==> src/rtl/data_mem_responder.sv <==
// rtl/data_mem_responder.sv - data-memory responder with programmable wait states
// One access in flight; the RAM commit and read capture happen on the edge that enters RESP.
module data_mem_responder #(
  parameter int DEPTH_WORDS = 64,
  parameter int WAIT_CYCLES = 2
) (
  input  logic        Clk,
  input  logic        Rst,
  input  logic        req_valid,
  input  logic        req_write,
  input  logic [31:0] req_addr,
  input  logic [31:0] req_wdata,
  output logic        req_ready,
  output logic        rsp_valid,
  output logic [31:0] rsp_rdata,
  output logic        rsp_err,
  output logic        busy
);

  localparam int          AW        = (DEPTH_WORDS > 1) ? $clog2(DEPTH_WORDS) : 1;
  localparam logic [29:0] DEPTH_IDX = 30'(DEPTH_WORDS);
  localparam logic [3:0]  WAIT_INIT = 4'((WAIT_CYCLES > 0) ? (WAIT_CYCLES - 1) : 0);

  typedef enum logic [1:0] {S_IDLE, S_WAIT, S_RESP} state_t;

  state_t          state_q, state_d;
  logic [3:0]      cnt_q, cnt_d;
  logic            wr_q, wr_d;
  logic [AW-1:0]   idx_q, idx_d;
  logic [31:0]     wdata_q, wdata_d;
  logic            err_q, err_d;
  logic [31:0]     rdata_q, rdata_d;
  logic            mem_we;
  logic [31:0]     mem_q [DEPTH_WORDS];

  always_comb begin
    state_d = state_q;
    cnt_d   = cnt_q;
    wr_d    = wr_q;
    idx_d   = idx_q;
    wdata_d = wdata_q;
    err_d   = err_q;
    rdata_d = rdata_q;
    mem_we  = 1'b0;
    case (state_q)
      S_IDLE: begin
        if (req_valid) begin
          wr_d    = req_write;
          idx_d   = req_addr[2 +: AW];
          wdata_d = req_wdata;
          // Full 30-bit index compare so high address bits can never alias into the RAM.
          err_d   = (req_addr[1:0] != 2'b00) || (req_addr[31:2] >= DEPTH_IDX);
          if (WAIT_CYCLES > 0) begin
            state_d = S_WAIT;
            cnt_d   = WAIT_INIT;
          end else begin
            state_d = S_RESP;
          end
        end
      end
      S_WAIT: begin
        if (cnt_q == 4'd0) begin
          state_d = S_RESP;
        end else begin
          cnt_d = cnt_q - 4'd1;
        end
      end
      S_RESP: begin
        state_d = S_IDLE;
      end
      default: begin
        state_d = S_IDLE;
      end
    endcase

    // The *_d copies equal the live request on a zero-wait accept and the latched copy otherwise.
    if (state_d == S_RESP && state_q != S_RESP) begin
      mem_we  = wr_d && !err_d;
      rdata_d = (!wr_d && !err_d) ? mem_q[idx_d] : 32'd0;
    end
  end

  always_ff @(posedge Clk or negedge Rst) begin
    if (!Rst) begin
      state_q <= S_IDLE;
      cnt_q   <= 4'd0;
      wr_q    <= 1'b0;
      idx_q   <= '0;
      wdata_q <= 32'd0;
      err_q   <= 1'b0;
      rdata_q <= 32'd0;
    end else begin
      state_q <= state_d;
      cnt_q   <= cnt_d;
      wr_q    <= wr_d;
      idx_q   <= idx_d;
      wdata_q <= wdata_d;
      err_q   <= err_d;
      rdata_q <= rdata_d;
    end
  end

  always_ff @(posedge Clk or negedge Rst) begin
    if (!Rst) begin
      for (int i = 0; i < DEPTH_WORDS; i++) begin
        mem_q[i] <= 32'd0;
      end
    end else if (mem_we) begin
      mem_q[idx_d] <= wdata_d;
    end
  end

  assign req_ready = (state_q == S_IDLE);
  assign busy      = (state_q != S_IDLE);
  assign rsp_valid = (state_q == S_RESP);
  assign rsp_err   = (state_q == S_RESP) && err_q;
  assign rsp_rdata = rdata_q;

endmodule
==> config.mk <==
export PLATFORM = ihp-sg13g2
export DESIGN_NAME = data_mem_responder
export DESIGN_NICKNAME = d
export VERILOG_FILES = /design/src/rtl/data_mem_responder.sv
export SDC_FILE = /design/constraint.sdc
export NUM_CORES = 2
export LEC_CHECK = 0
export BUFFER_PORTS_ARGS = -buffer_cell sg13g2_buf_4
export CORE_ASPECT_RATIO = 1.2
export CORE_UTILIZATION = 53
export CTS_BUF_LIST = sg13g2_buf_4
export DETAILED_ROUTE_END_ITERATION = 12
export PLACE_DENSITY = 0.75
export REMOVE_ABC_BUFFERS = 1
export SKIP_LAST_GASP = 1
export SYNTH_ARGS = -nofsm -noshare
export SYNTH_HDL_FRONTEND = slang
export SYNTH_SLANG_ARGS = --single-unit
export TNS_END_PERCENT = 10
==> constraint.sdc <==
create_clock -name Clk -period 2.6 [get_ports Clk]
set_clock_uncertainty 0.15 [all_clocks]
set_input_delay 0.13 -clock Clk [delete_from_list [all_inputs] [get_ports Clk]]
set_output_delay 0.13 -clock Clk [all_outputs]
set_load 0.01 [all_outputs]
=== After elaboration in Yosys (flattened, before gate mapping) ===
Cells that the tools add are included.

* Register bits after elaboration: 2126
* Output and inout bits: 36

* Eq/ne operators: 6
* Reduce and logical (&&, ||, !) cells: 14
* Bitwise operators: 1
* Multiplexer cells: 22
* Order comparisons: 3
* Add/subtract/negate cells: 1

{| class="wikitable"
|+ Operators with widths
! operator !! number
|-
| $bwmux W2048 || 1
|-
| $bmux W32 S6 || 1
|-
| $demux W32 S6 || 1
|-
| $mux W32 || 6
|-
| $ge A30 B7 Y1 const B || 1
|-
| $mux W6 || 2
|-
| $mux W4 || 2
|-
| $pmux W4 S2 || 1
|-
| $ge A7 B7 Y1 const B || 1
|-
| $lt A7 B1 Y1 const B || 1
|-
| $not A6 Y7 || 1
|-
| $ne A2 B2 Y1 const B || 3
|-
| $reduce_bool A2 Y1 || 3
|-
| $logic_and A1 B1 Y1 || 5
|-
| $mux W1 || 5
|-
| $eq A2 B2 Y1 const B || 2
|-
| $logic_not A4 Y1 || 1
|-
| $mux W2 || 2
|-
| $pmux W2 S2 || 1
|-
| $sub A4 B1 Y4 const B || 1
|-
| $reduce_and A3 Y1 || 1
|-
| $eq A2 B1 Y1 const B || 1
|-
| $logic_not A1 Y1 || 2
|-
| $logic_not A2 Y1 || 1
|-
| $logic_or A1 B1 Y1 || 1
|}

=== Depth between registers and ports, before layout ===
* Depth after elaboration: 8
* Depth in mapped cells: 17
* Gate-level depth less buffers: 10

=== Worst setup path before layout ===
No wires, ideal clock.

* Kind: register to register
* From: reg state_q[0]
* To: reg rdata_q[19], in the netlist rsp_rdata[19]
* Library setup time: 119 ps
* Stages on the path, launching flop included: 16
* Required time: 2331 ps
* Arrival: 1511 ps
* Buffers on the path: 6
* Period minus slack after synthesis: 1780 ps
* Path slack: 820 ps
* Path through: dfrbpq_1 > or2_2 > buf_16 > inv_16 > buf_16 > a21o_2 > buf_8 > nand2_2 > buf_8 > buf_16 > buf_8 > a22oi_1 > nand4_1 > a221oi_1 > o21ai_1 > a21o_1

* Word-level cells in the longest chain between the ends: 7

{| class="wikitable"
|+ Ends and longest elaborated chain
! element !! RTL line !! RTL
|-
| start, declared || 26 || <nowiki>state_t state_q, state_d;</nowiki>
|-
| start signal, assigned || 93 || <nowiki>state_q <= state_d;</nowiki>
|-
| $logic_not A2 Y1 || 45 || <nowiki>case (state_q)</nowiki>
|-
| $mux W6 || 45 ||
|-
| $not A6 Y7 (implied by the code) || 79 || <nowiki>rdata_d = (!wr_d && !err_d) ? mem_q[idx_d] : 32'd0;</nowiki>
|-
| $bmux W32 S6 || 79 ||
|-
| $mux W32 (implied by the code) (2 in series) || 79 ||
|-
| $mux W32 || 79 ||
|-
| end signal, assigned || 99 || <nowiki>rdata_q <= rdata_d;</nowiki>
|-
| end, declared || 32 || <nowiki>logic [31:0] rdata_q, rdata_d;</nowiki>
|}

Several ways; a longest one is shown, not always the timed one. The select of a mux whose other input is x is not followed.
A chain may end at the register's enable or synchronous reset.

=== Final worst setup path ===
* From: reg state_q[0]
* To: reg rdata_q[13], in the netlist rsp_rdata[13]

The elaborated chain is that of the path after synthesis.

==> reports/qor.tcl <==
set qor(metal3_length_um) 203700
set qor(cts-root-to-sink-buffers) 4
set qor(grt_util_all_layers_pct) 14.97
set qor(fin_cells) 11717
set qor(syn-mean-instance-area_um2) 18.99
set qor(finalHoldWorstSlack_ps) 136.4
set qor(timing.final.ws_setup_ps) -50.34
set qor(synth_warnings) 1
set qor(finalCritPeriodShare_pct) 101.9
set qor(synth.lib_cells_used.distinct) 41
set qor(cp-endpoint) {rsp_rdata[13]$_DFFE_PN0P_}
set qor(routedLengthmetal2_um) 209000
set qor(cts_max_level) 6
set qor(post_synthesis_cell_area_mm2) 0.1829
set qor(maxSlewViolCount) 0
set qor(worst_path_most_repeated_cell) {sg13g2_buf_8}
set qor(grt_pass1_vias) 81722
set qor(crit_required_ps) 3080
set qor(number_of_antenna_violations_at_the_first_check_in_global_routing) 6
set qor(routability_driven_placement_congestion_ratio) 0.5553
set qor(io_buffers) 103
set qor(remaining_drc_errors) 0
set qor(floorplan.die.height_um) 678.5
set qor(cts.sinks) 2126
set qor(setup-tns-final_ps) -50.34
set qor(cp_cell_sequence) {or2_2, buf_8, nor2_2, buf_2, buf_8, o21ai_1, buf_8, buf_8, buf_1, buf_1, a22oi_1, nand4_1, a22oi_1, and4_1, o21ai_1}
set qor(detailedRoute.firstIterationViolations) 8754
set qor(grt_overflow) 0
set qor(metal4_wirelength_um) 51730
set qor(crit-reg2reg-capture) {rsp_rdata[13]$_DFFE_PN0P_}
set qor(drive_above_1_share_pct) 12.27
set qor(syn-instance-count) 9632
set qor(initial_utilization_pct) 53.45
set qor(detailroute.via_count) 88144
set qor(result_of_the_run) {complete, but fails checks}
set qor(die_w_um) 571.3
set qor(number_of_clock_buffers_inserted_by_tritoncts) 426
set qor(postRouteAntennaNets) 0
set qor(route.final.wire_length_um) 469100
set qor(design.final.nets) 11535
set qor(top_level_ports) 104
set qor(fin_total_pwr_mw) 87.00
set qor(timing.final.setup_violations) 1
set qor(worst_setup_path_startpoint) {state_q[0]$_DFF_PN0_}
set qor(hold_violations) 0
set qor(grt_first_pass_wirelength_um) 672700
set qor(rsz0062_at_grt) {true}
set qor(arrival_time_at_the_worst_endpoint_ps) 3130
set qor(drt_first_pass_iters) 5
set qor(cpMaxStageDelayCell) {sg13g2_a22oi_1}
set qor(grt_max_degree) 17
set qor(nWellTaps) 0
set qor(preCtsSetupSlack_ps) -165.5
set qor(cts_root_buf) {sg13g2_buf_4}
set qor(wire_per_inst_um) 40.04
set qor(worst_max_slew_pin_slew_ps) 528.0
set qor(power_density_over_the_cells_mw_per_mm2) 447.6
set qor(worstPathMaxFanout) 7
set qor(rr_startpoint) {state_q[0]$_DFF_PN0_}
set qor(clock_period_minus_worst_slack_ps) 2650
set qor(placementRows) 169
set qor(regToRegSetupSlack_ps) -50
set qor(timing.critical_path.depth) 15
set qor(r2r_cells) 15
set qor(yosys_most_used_dff) {sg13g2_dfrbpq_1}
set qor(placed_cells_incl_taps) 10902
set qor(avgViaCountPerCell) 7.523
set qor(fanout_violations) 2
set qor(drv.max_cap_violation_count) 0
set qor(max_freq_ghz) 0.3773
set qor(cpPeakStageDelay_ps) 320
set qor(area.growth.synth_to_final_pct) 6.269
set qor(seq_area_frac_synth_pct) 56.95
set qor(worst_skew_pair.late_latency_ps) 780
set qor(setup.worst_path.start_class) {register}
set qor(floorplan.die_area_mm2) 0.3876
set qor(worstHoldPathType) {register to register}
set qor(floorplan.core_area_mm2) 0.3422
set qor(criticalPathCategory) {register to register}
set qor(slew-limit-headroom_pct) 78.94
set qor(cts.reportedPaths.clkPinSlew_ps) 50
set qor(tritoncts) {done}
set qor(cp-end-kind) {register}
set qor(synthesized_flop_and_latch_total) 2126
set qor(timing.critical_path.max_delay_family) {buffers and inverters}
set qor(critical_path.n_buffers_inverters) 7
set qor(peakVddDrop_mv) 15.00
set qor(p_leak_nw) 10470
set qor(hpwl_dp_um) 360500
set qor(failed_checks) {fanout limit, setup timing}
## per-stage QoR
| step | util, % | area (um^2) |
|---|---|---|
| 2_1_floorplan | - | 162000 |
| 3_3_place_gp | 53.77 | 184000 |
| 3_5_place_dp | 53.78 | 184000 |
| 4_1_cts | 56.58 | 193600 |
| 5_1_grt | 56.79 | 194400 |
| 6_report | 56.80 | 194400 |
## metal layers
layer / track usage (%) / part of all wire [%] / vias to the layer above
Metal5: 0.3501 / 1.0 / -
Metal3: 23.39 / 43 / 5731
Metal2: 35.54 / 45 / 42782
Metal1: - / - / 39382
Metal4: 1.744 / 11 / 249
## cell usage in the layout, fill, tap and decap left out, drive strengths merged, types with 81 or more instances in the layout
master	Yosys	routed
mux2	98	98
nor2	626	626
a22oi	966	966
dfrbpq	2126	2126
o21ai	1528	1528
a21oi	807	807
nand2	1551	1551
nor3	99	99
buf	1061	2833
dlygate4sd3	0	100
inv	207	416
nand4	220	220
nand3	81	81
## cell usage after synthesis, types with 5 or more instances
cell type,instances,area (um^2)
sg13g2_dfrbpq_1,2126,104200
sg13g2_o21ai_1,1528,13860
sg13g2_nand2_1,1519,11020
sg13g2_a22oi_1,966,10480
sg13g2_a21oi_1,793,7194
sg13g2_nor2_1,621,4507
sg13g2_buf_8,436,10280
sg13g2_nand4_1,220,2395
sg13g2_buf_1,204,1481
sg13g2_inv_1,200,1089
sg13g2_buf_4,183,2656
sg13g2_buf_16,120,5443
sg13g2_buf_2,118,1070
sg13g2_mux2_1,98,1778
sg13g2_nor3_1,94,852.8
sg13g2_nand3_1,81,734.8
sg13g2_and2_1,51,462.7
sg13g2_and3_1,51,647.7
sg13g2_nor4_1,51,555.2
sg13g2_nand2_2,32,348.4
sg13g2_a21o_1,24,304.8
sg13g2_a221oi_1,22,319.3
sg13g2_nor2b_2,19,241.3
sg13g2_and4_1,15,217.7
sg13g2_a21oi_2,14,203.2
sg13g2_nand2b_1,8,72.58
sg13g2_nor2b_1,6,54.43
sg13g2_nor2_2,5,54.43
sg13g2_nor3_2,5,81.65
## cell families (layout without fill, tap and decap cells)
group / count (synthesis) / count (layout) / share of synthesized area (%)
compound gates: 3350 / 3350 / 17.72
simple gates: 2790 / 2790 / 12.25
other cells: 0 / 4 / 0
buf+inv: 1268 / 3349 / 12.11
flops: 2126 / 2126 / 56.95
mux: 98 / 98 / 0.9723
## timing repair
item	in CTS	in global routing
pin swaps	7	33
setup buffers	6	32
gates resized for setup	8	57
hold buffers	90	10
hold endpoints to repair	2440	32
endpoints found under the setup margin	98	789
## how the worst min path moves through the flow
stage	slack, ps	cells past startpoint	start	endpoint
floorplan	80	0	Rst	cnt_q[0]$_DFFE_PN0P_
global placement	120	2	mem_q[859]$_DFFE_PN0P_	mem_q[859]$_DFFE_PN0P_
detailed placement	130	2	mem_q[1089]$_DFFE_PN0P_	mem_q[1089]$_DFFE_PN0P_
CTS	2	5	req_wdata[11]	mem_q[1899]$_DFFE_PN0P_
global route	20	5	req_wdata[10]	wdata_q[10]$_DFF_PN0_
finish	140	2	mem_q[688]$_DFFE_PN0P_	mem_q[688]$_DFFE_PN0P_
## tightest hold or removal path, delay by kind of cell (launching register included)
family           cells  cell delay (ps)
flip-flops           1              180
AO/OA/AOI/OAI        1               40
AND/OR/NAND/NOR      1               40
## power breakdown
part / switching [mW] / total, mW / internal, mW
Combinational: 14.2 / 20.6 / 6.41
Clock: 8.30 / 15.2 / 6.87
Sequential: 1.52 / 51.2 / 49.7
Total: 24.0 / 87.0 / 63.0
## layout make-up
| cell class | instances | area (um^2) |
|---|---|---|
| Antenna cell | 4 | 21.77 |
| Clock buffer | 465 | 6750 |
| Clock inverter | 209 | 1265 |
| Fill cell | 17600 | 147800 |
| Inverter | 207 | 1203 |
| Multi-Input combinational cell | 6238 | 56660 |
| Sequential cell | 2126 | 104200 |
| Timing Repair Buffer | 2468 | 24320 |
## flip-flops by register name, summed over array words and instances (netlist names)
name	flops
mem_q	2048
rsp_rdata	32
wdata_q	32
idx_q	6
cnt_q	4
state_q	2
err_q	1
wr_q	1
No activity file was read; power rests on OpenSTA's default activity.
